### config.mk
export PLATFORM = ihp-sg13g2
export DESIGN_NAME = fdce_fdpe
export DESIGN_NICKNAME = d
export VERILOG_FILES = /design/src/rtl/fdce_fdpe_pkg.sv /design/src/rtl/fdce_fdpe_fd_cell.sv /design/src/rtl/fdce_fdpe.sv
export SDC_FILE = /design/constraint.sdc
export NUM_CORES = 1
export LEC_CHECK = 0
export BUFFER_PORTS_ARGS = -buffer_cell sg13g2_buf_2
export CORE_AREA = 18 18 81 84
export DETAILED_ROUTE_END_ITERATION = 12
export DIE_AREA = 0 0 99 102
export PLACE_DENSITY = 0.43
export SYNTH_ARGS = -nofsm -noshare
export SYNTH_HDL_FRONTEND = slang
export SYNTH_SLANG_ARGS = --single-unit
### constraint.sdc
create_clock -name clk -period 0.8 [get_ports clk]
set_clock_uncertainty 0.2 [all_clocks]
set_input_delay 0.04 -clock clk [delete_from_list [all_inputs] [get_ports clk]]
set_output_delay 0.04 -clock clk [all_outputs]
set_load 0.005 [all_outputs]
### src/rtl/fdce_fdpe_pkg.sv
// fdce_fdpe_pkg
// Shared constants and helpers for the fdce_fdpe register bank.
//   FD_MODE_CLR / FD_MODE_PRE : per-bit reset personality used to build
//                               PRESET_MASK values (0 = clear-type, 1 = preset-type)
//   FD_MAX_WIDTH              : widest mask the replicate helper can build
//   fdReplicate()             : copies a mode bit into the low 'width' bits
package fdce_fdpe_pkg;

  localparam logic FD_MODE_CLR = 1'b0;
  localparam logic FD_MODE_PRE = 1'b1;

  localparam int FD_MAX_WIDTH = 64;

  // Builds a mask with the low 'width' bits set to 'mode' and the rest zero.
  // The caller casts the result down to its own WIDTH.
  function automatic logic [FD_MAX_WIDTH-1:0] fdReplicate(input logic mode, input int width);
    logic [FD_MAX_WIDTH-1:0] r;
    r = '0;
    for (int i = 0; i < FD_MAX_WIDTH; i++) begin
      if (i < width) begin
        r[i] = mode;
      end
    end
    return r;
  endfunction

endpackage

### src/rtl/fdce_fdpe_fd_cell.sv
// fd_cell
// One D flip-flop with clock enable and a synchronous reset whose reset
// value is fixed by the PRESET parameter (0 behaves like FDCE, 1 like FDPE).
// Ports:
//   clk : rising-edge clock
//   clr : synchronous active-high reset, wins over ce
//   ce  : clock enable
//   d   : data input
//   q   : registered output
// Parameters:
//   INIT   : power-up value before the first clock edge
//   PRESET : value loaded while clr is high
module fd_cell
  import fdce_fdpe_pkg::*;
#(
  parameter logic INIT   = FD_MODE_CLR,
  parameter logic PRESET = FD_MODE_CLR
) (
  input  logic clk,
  input  logic clr,
  input  logic ce,
  input  logic d,
  output logic q
);

  // The declaration initializer gives the power-up value; clr never
  // restores it, it always loads PRESET instead.
  logic q_q = INIT;
  logic q_d;

  // Next state: clr first, then an enabled load, otherwise hold.
  always_comb begin
    q_d = q_q;
    if (clr) begin
      q_d = PRESET;
    end else if (ce) begin
      q_d = d;
    end
  end

  always_ff @(posedge clk) begin
    q_q <= q_d;
  end

  assign q = q_q;

endmodule

### src/rtl/fdce_fdpe.sv
// fdce_fdpe
// Portable register bank replacing rows of FDCE/FDPE primitives. Every bit
// is an independent flop with its own clock enable; on clr each bit loads
// its PRESET_MASK bit. Reset is synchronous, so clr pulses that miss a
// rising edge are ignored.
// Ports:
//   clk : rising-edge clock
//   clr : synchronous active-high reset, priority over ce
//   ce  : per-bit clock enable, WIDTH bits
//   d   : data input, WIDTH bits
//   q   : registered output, WIDTH bits
// Parameters:
//   WIDTH       : number of flops (>= 1)
//   PRESET_MASK : reset value, bit i = 1 makes flop i preset-type
//   INIT        : power-up value before the first edge
module fdce_fdpe
  import fdce_fdpe_pkg::*;
#(
  parameter int WIDTH       = 8,
  // Left untyped so an oversized override keeps its real width and can be
  // caught below instead of being silently truncated.
  parameter     PRESET_MASK = {WIDTH{FD_MODE_CLR}},
  parameter     INIT        = {WIDTH{FD_MODE_CLR}}
) (
  input  logic             clk,
  input  logic             clr,
  input  logic [WIDTH-1:0] ce,
  input  logic [WIDTH-1:0] d,
  output logic [WIDTH-1:0] q
);

  localparam logic [WIDTH-1:0] PRESET_W = WIDTH'(PRESET_MASK);
  localparam logic [WIDTH-1:0] INIT_W   = WIDTH'(INIT);

  // Configuration checks, resolved at elaboration.
  if (WIDTH < 1) begin : g_err_width
    $fatal(1, "fdce_fdpe: WIDTH must be at least 1");
  end
  if ($bits(PRESET_MASK) > WIDTH) begin : g_err_preset
    $fatal(1, "fdce_fdpe: PRESET_MASK is wider than WIDTH");
  end
  if ($bits(INIT) > WIDTH) begin : g_err_init
    $fatal(1, "fdce_fdpe: INIT is wider than WIDTH");
  end

  for (genvar i = 0; i < WIDTH; i++) begin : g_cell
    fd_cell #(
      .INIT   (INIT_W[i]),
      .PRESET (PRESET_W[i])
    ) u_cell (
      .clk (clk),
      .clr (clr),
      .ce  (ce[i]),
      .d   (d[i]),
      .q   (q[i])
    );
  end

endmodule

==> results.toml, run 1 <==
[worst_hold_path]
hp-class = "reg -> reg"

[outcome]
outcome = "finished clean"

[final_layout]
num_antenna_cells = 0
fin_util = 0.286
multi_input_area_um2 = 209
seq_area_um2 = 392
fin_nets = 100
area_delta_synth_final_pct = 73.4
drive_gt1_frac = 0.300
instances_no_fill = 80
stdcell_area_mm2 = 0.00114
largest_reg_flops = 8
fillers = 275

[yosys]
synth_area_um2 = 660
synth_top_area_frac = 0.593
synthTopCellsByArea = "dfrbpq_1 59%, a21oi_1 11%, nand2b_1 11%"
ys_ff_latch = 8
postSynthCellCount = 41
syn_avg_cell_area_um2 = 16.1
ys_seq_area_frac = 0.593
synth-warning-count = 1
synth_largest_area_cell = "dfrbpq_1"
synth_cell_type_count = 6

[grt]
grt_use_total = 0.0241
antenna_found_initial = 0
grt_overflow = 0
grt_max_degree = 9
first_global_vias = 425
grt_pass1_wl_um = 2550

[power]
power_density_mw_per_mm2 = 737
p_leak_nw = 186
ir_worst_vdd_uv = 3300
p_total_mw = 0.844

[placed_design]
hpwl_um = 1160
dp_cells = 65
placed_cell_area_um2 = 880
port_buffers = 25
place_congestion = 0.472

[drt]
vias = 338
drt-initial-drc-count = 6
wl_metal4_um = 0
final_antenna_net_count = 0
avgRoutedWirePerCell_um = 19.8
dr.pass1.iters = 3
routed.top_layer = "Metal3"
viasPerCell = 4.23
wl_metal3_um = 694
wl_metal2_um = 888
drcViolationCount = 0
wirelength_um = 1580

[setup_path]
crit_required_ps = 630
crit_arrival_ps = 620
cp_max_fo = 2
path_class = "in -> reg"
startpoint_type = "primary input"
end_kind = "flip-flop"

[die]
die_w_um = 99
coreArea_mm2 = 0.00401
io_pins = 26
dieArea_mm2 = 0.0101
die-height_um = 102
initial_utilization = 0.165
rows = 17
nWellTaps = 0

[sta]
fin_crit_ps = 789
period_share = 0.987
drv_fanout = 0
holdWs_ps = 104
final-max-slew-violation-count = 0
setup_viol = 0
fmax_ghz = 1.27
maxSlewHeadroom = 0.960
finalHoldViolCount = 0
tightest_slew_ps = 101

[run]
drv_cap = 0

[clocking]
cts_made_buffers = 3
ctsHtreeMaxLevel = 1
max-clock-path-buffers = 2
cts_num_sinks = 8
path_clk_slew_ps = 50
cts_root_buf = "buf_2"
clk_latency_ps = 150
cts_tree = "built"
worst paths after layout:
kind | from | to | cells after the start | slack [ps]
hold / removal | g_cell[6].u_cell.q | g_cell[6].u_cell.q | 2 | 100
hold reg to reg | g_cell[6].u_cell.q | g_cell[6].u_cell.q | 2 | 100
setup reg to reg | g_cell[0].u_cell.q | g_cell[0].u_cell.q | 2 | 160
setup / recovery | ce[0] | g_cell[0].u_cell.q | 4 | 10
through the flow:
| step | setup slack [ps] | setup TNS (ps) |
|---|---|---|
| finish | 10.5 | 0 |
| global route | -4.59 | -4.59 |
| CTS | 14.1 | 0 |
| floorplan | 203 | 0 |
| detailed placement | 170 | 0 |
| global placement | 182 | 0 |
cells by family (layout without fill, tap and decap cells):
kind of cell | after synthesis | in the layout | synth area share
buf+inv | 8 | 40 | 0.0879
other cells | 1 | 8 | 0.0110
compound gates | 8 | 8 | 0.110
simple gates | 16 | 16 | 0.198
flops | 8 | 8 | 0.593
synthesized netlist by cell type:
cell and n:
nand2_1 8, dfrbpq_1 8, a21oi_1 8, buf_1 8, nand2b_1 8, tiehi 1
where the power goes:
part	switching, mW	internal, mW	total [mW]
registers	0.00591	0.562	0.568
logic	0.0326	0.0825	0.115
clock network	0.0866	0.0742	0.161
layout make-up:
class	instances	share of cell area
flip-flops and latches	8	0.342
repair buffers	37	0.401
multi-input cells	24	0.182
tie cells	8	0.0507
clock buffers	3	0.0238
critical path, cell delays in order:
cell	delay (ps)
dlygate4sd3_1	360
buf_2	80
nand2b_1	90
a21oi_2	60
placed cells by master, fill, tap and decap left out:
master	n
tiehi	8
buf_2	23
dfrbpq_1	8
a21oi_1	7
nand2_1	8
a21oi_2	1
nand2b_1	8
dlygate4sd3_1	17
metal layers:
metal | up-vias | GRT usage
Metal1 | 201 | -
Metal4 | 0 | 0
Metal5 | - | 0
Metal2 | 137 | 0.0564
Metal3 | 0 | 0.0412
what timing repair did:
item | in CTS | in global routing
endpoints found under the setup margin | 0 | 6
hold endpoints to repair | 8 | 0
resized for setup | 0 | 1
setup buffers | 0 | 0
hold buffers | 17 | 0
Note: power is estimated with default switching activity, not from simulation.
==> run 2, diff against run 1 <==
clock period = 0.9 ns   (was 0.8 ns; I/O delays follow)
==> run 2 against run 1 <==
Sequential power shrank 11%. Non-clock buffer count is 5 higher. Register-to-register slack improved by 90 ps. Via count up 3.8%. Routed wire length is 1.7% higher. Combinational power shrank 6%. Critical path type unchanged. Largest cell class unchanged.
==> results.toml, run 2 (same netlist as run 1, synthesis figures left out) <==
[outcome]
outcome = "finished clean"

[power]
ir_worst_vdd_uv = 2940
p_leak_nw = 185
p_int_mw = 0.644
p_sw_mw = 0.112
pwr-share-comb = 0.143
p_total_mw = 0.757
clockPowerShare = 0.189
power_switching_share = 0.149
seqPwrFrac = 0.667
power_density_mw_per_mm2 = 639

[sta]
drv_fanout = 0
setup_viol = 0
period_share = 0.896
maxSlewHeadroom = 0.962
fin_crit_ps = 806
finalHoldViolCount = 0
fmax_ghz = 1.24
final-max-slew-violation-count = 0
fin_tns_setup_ps = 0
rsz0062_at_grt = "no"
tightest_slew_ps = 94.3

[placed_design]
place_congestion = 0.472
port_buffers = 25
placed_cell_area_um2 = 880
hpwl_um = 1160

[clocking]
path_clk_slew_ps = 50
clk_latency_ps = 150
ctsHtreeMaxLevel = 1
cts_root_buf = "buf_2"
cts_num_sinks = 8
cts_setup_buffers = 0
max-clock-path-buffers = 2
cts_made_buffers = 3
postCtsResizedCells = 0
cts_tree = "built"

[setup_path]
startpoint_type = "primary input"
crit_arrival_ps = 640
cp_max_fo = 2
end_kind = "flip-flop"
path_class = "in -> reg"
crit_required_ps = 730
r2r_slack_ps = 250

[die]
coreArea_mm2 = 0.00401
rows = 17
initial_utilization = 0.165
nWellTaps = 0
io_pins = 26
die-height_um = 102
die_w_um = 99
dieArea_mm2 = 0.0101

[final_layout]
layout_common_cells = "28 x buf_2, 17 x dlygate4sd3_1"
drive_gt1_frac = 0.329
area_delta_synth_final_pct = 79.4
final_common_cell = "buf_2"
fin_nets = 105
fin_util = 0.295
stdcell_area_mm2 = 0.00118
num_antenna_cells = 0
largest_reg_flops = 8

[grt]
antenna_found_initial = 0
grt_use_total = 0.0241
grt_pass1_wl_um = 2550
grt_overflow = 0
first_global_vias = 425
grt_max_degree = 9

[drt]
vias = 351
viasPerCell = 4.13
dr.pass1.iters = 3
drcViolationCount = 0
avgRoutedWirePerCell_um = 18.9
final_antenna_net_count = 0
drt-initial-drc-count = 9
wirelength_um = 1610

[run]
drv_cap = 0

[worst_hold_path]
hp-class = "reg -> reg"
[run 2: per-layer routing]
layer   share of wire  vias up  wire, um  track usage
Metal5              0        -         0            0
Metal1              -      210         -            -
Metal2           0.56      141       909       0.0564
Metal4              0        0         0            0
Metal3           0.44        0       701       0.0412
[run 2: critical path: stages]
cell and delay (ps):
dlygate4sd3_1 360, buf_2 80, nand2b_1 80, a21oi_1 70
[run 2: layout make-up]
cell class	instances	area [um2]
Fill cell	273	2830
Timing Repair Buffer	42	504
Sequential cell	8	392
Multi-Input combinational cell	24	203
Tie cell	8	58.1
Clock buffer	3	27.2
[run 2: worst paths after layout]
kind                                          from                 end  depth (start not counted)
worst max-delay path                         ce[1]  g_cell[1].u_cell.q                          4
worst min-delay path            g_cell[2].u_cell.q  g_cell[2].u_cell.q                          2
worst max register to register  g_cell[0].u_cell.q  g_cell[0].u_cell.q                          2
worst min register to register  g_cell[2].u_cell.q  g_cell[2].u_cell.q                          2
[run 2: timing repair]
| action | CTS | global route |
|---|---|---|
| hold endpoints to repair | 8 | 0 |
| setup endpoints to repair | 0 | 0 |
| hold buffers | 17 | 0 |
[run 2: metrics by stage]
| step | std cells | worst slack [ps] | hold WS (ps) |
|---|---|---|---|
| detailed placement | 65 | 270 | 20.4 |
| global placement | 65 | 282 | 14.9 |
| finish | 85 | 93.9 | 106 |
| global route | 85 | 75.5 | 133 |
| floorplan | 48 | 303 | -102 |
| CTS | 85 | 109 | 111 |
[run 2: power groups by stage]
| stage | Sequential [mW] | Combinational, mW | Clock [mW] |
|---|---|---|---|
| 4_1_cts | 0.504 | 0.109 | 0.157 |
| 3_3_place_gp | 0.511 | 0.0637 | 0 |
| 6_report | 0.505 | 0.108 | 0.143 |
| 5_1_grt | 0.505 | 0.119 | 0.169 |
| 3_5_place_dp | 0.512 | 0.0648 | 0 |
| 2_1_floorplan | 0.510 | 0.0279 | 0 |
==> run 3, diff against run 2 <==
ABC_AREA = 1   (was default)
PLACE_DENSITY = 0.51   (was 0.43)
==> run 3 against run 2 <==
First-iteration DRC count decreased by 44%. Routed wire length increased by 13%. Cell area increased by 26%. Non-clock buffer count unchanged. Worst hold slack improved by 53 ps.
==> results.toml, run 3 <==
[yosys]
postSynthCellCount = 74
synth_area_um2 = 965
synth_largest_area_cell = "dfrbpq_1"
synth_comb_area_leader = "simple AND/OR/NAND/NOR gates"
synthMuxAreaShare = 0
syn_avg_cell_area_um2 = 13.0
ys.flop_type = "dfrbpq_1"
ys_seq_area_frac = 0.406
synth_compound_area_frac = 0
synth-xor-area-share = 0
synthTopCellsByArea = "dfrbpq_1 41%, nand2_2 17%, inv_2 12%"
synth_top_area_frac = 0.406
ys_ff_latch = 8
synth_cell_type_count = 9
synth-warning-count = 1
yosysMostFrequentCell = "inv_2"
synth-simple-area-share = 0.342
synthTopCellsByCount = "16 x inv_2, 15 x nand2_2, 9 x nand2_1"

[sta]
tightest_slew_ps = 57.4
finalHoldViolCount = 0
fin_tns_setup_ps = 0
fmax_ghz = 1.23
period_share = 0.906
setup_viol = 0
fin_ws_ps = 84.7
maxSlewHeadroom = 0.977
fin_crit_ps = 815
rsz0062_at_grt = "no"
holdWs_ps = 159
final-max-slew-violation-count = 0
drv_fanout = 0

[placed_design]
hpwl_um = 1360
place_congestion = 0.474
port_buffers = 25
placed_cell_area_mm2 = 0.00118
post-place-ws_ps = 253
dp_cells = 98

[clocking]
cts_setup_buffers = 0
cts_root_buf = "buf_2"
path_clk_slew_ps = 50
cts_num_sinks = 8
max-clock-path-buffers = 2
clk_latency_ps = 150
cts_tree = "built"
ctsHtreeMaxLevel = 1
cts_made_buffers = 3

[power]
p_leak_nw = 169
ir_worst_vdd_uv = 2730
power_density_mw_per_mm2 = 553

[grt]
grt_use_total = 0.0268
grt_pass1_wl_um = 2880
grt_overflow = 0
grt_use_metal2 = 0.0658
busiest_layer = "Metal2"
grt_use_metal4 = 0
grt_max_degree = 9
antenna_found_initial = 0
first_global_vias = 501
globalRoutemetal3Util = 0.0435

[setup_path]
critPathMaxStageDelay_ps = 360
end_kind = "flip-flop"
path_buf_inv = 3
crit_required_ps = 740
crit_arrival_ps = 650
path_class = "in -> reg"
cp_top_family = "buffers and inverters"
startpoint_type = "primary input"
crit_slowest_cell = "dlygate4sd3_1"
path_cells = "dlygate4sd3_1 -> buf_2 -> inv_8 -> nand2_1 -> nor2b_2"
cp_max_fo = 8

[die]
coreArea_mm2 = 0.00401
die_w_um = 99
io_pins = 26
initial_utilization = 0.241
rows = 17
nWellTaps = 0
dieArea_mm2 = 0.0101
die-height_um = 102

[worst_hold_path]
hp-class = "reg -> reg"

[final_layout]
fin_nets = 138
drive_gt1_frac = 0.576
seq_area_um2 = 392
final_common_cell = "buf_2"
stdcell_area_mm2 = 0.00149
num_antenna_cells = 0
layout_common_cells = "28 x buf_2, 17 x dlygate4sd3_1, 16 x inv_2"
area_delta_synth_final_pct = 54.3
multi_input_area_um2 = 330
instances_no_fill = 118
fillers = 269
largest_reg_flops = 8

[drt]
wirelength_um = 1830
avgRoutedWirePerCell_um = 15.5
dr.pass1.iters = 4
viasPerCell = 3.85
drt-initial-drc-count = 5
final_antenna_net_count = 0
vias = 454
drcViolationCount = 0

[run]
drv_cap = 0

[outcome]
outcome = "finished clean"
==> run 3: cell count changes after synthesis, moves of 8 or more <==
cell      change
a21oi_1       -8
nand2b_1      -8
nor2b_2       +8
inv_1         +8
inv_2        +16
nand2_2      +15
==> run 3: metrics by stage <==
step / util / power, mW
2_1_floorplan: - / 0.594
5_1_grt: 0.371 / 0.867
4_1_cts: 0.371 / 0.835
3_5_place_dp: 0.295 / 0.645
6_report: 0.371 / 0.823
3_3_place_gp: 0.295 / 0.642
==> run 3: worst paths after layout <==
check | from | cells after the start | slack [ps] | endpoint
worst max-delay path | clr | 5 | 80 | g_cell[0].u_cell.q
worst min-delay path | g_cell[3].u_cell.q | 3 | 160 | g_cell[3].u_cell.q
worst max register to register | g_cell[1].u_cell.q | 3 | 240 | g_cell[1].u_cell.q
worst min register to register | g_cell[3].u_cell.q | 3 | 160 | g_cell[3].u_cell.q
==> run 3: logic make-up (layout without fill, tap and decap cells) <==
group	count (synthesis)	in the layout
buffers and inverters	33	70
AND/OR/NAND/NOR	32	32
other	1	8
flip-flops	8	8
==> run 3: where the power goes <==
group / switching, mW / internal, mW / total [mW]
clock network: 0.0763 / 0.0659 / 0.142
logic: 0.0608 / 0.109 / 0.170
registers: 0.00630 / 0.505 / 0.511
==> run 3: layout make-up <==
| class | count | area share |
|---|---|---|
| clock buffer | 3 | 0.0183 |
| inverter | 25 | 0.119 |
| multi-input combinational | 32 | 0.222 |
| sequential | 8 | 0.263 |
| tie | 8 | 0.0390 |
| timing repair buffer | 42 | 0.339 |
==> run 3: per-layer routing <==
layer	wire, um	share of wire
Metal3	767	0.42
Metal2	1040	0.57
Metal4	21	0.011
Metal5	0	0
==> run 3: worst register-to-register path, stage delays in order, from the launching register on <==
cell      delay, ps
dfrbpq_1        190
inv_1            40
nand2_2          30
nor2b_2          80
==> run 3: timing repair <==
action                     CTS  global route
setup endpoints to repair    0             0
hold endpoints to repair     8             0
hold buffers                17             0
gates resized for setup      0             0
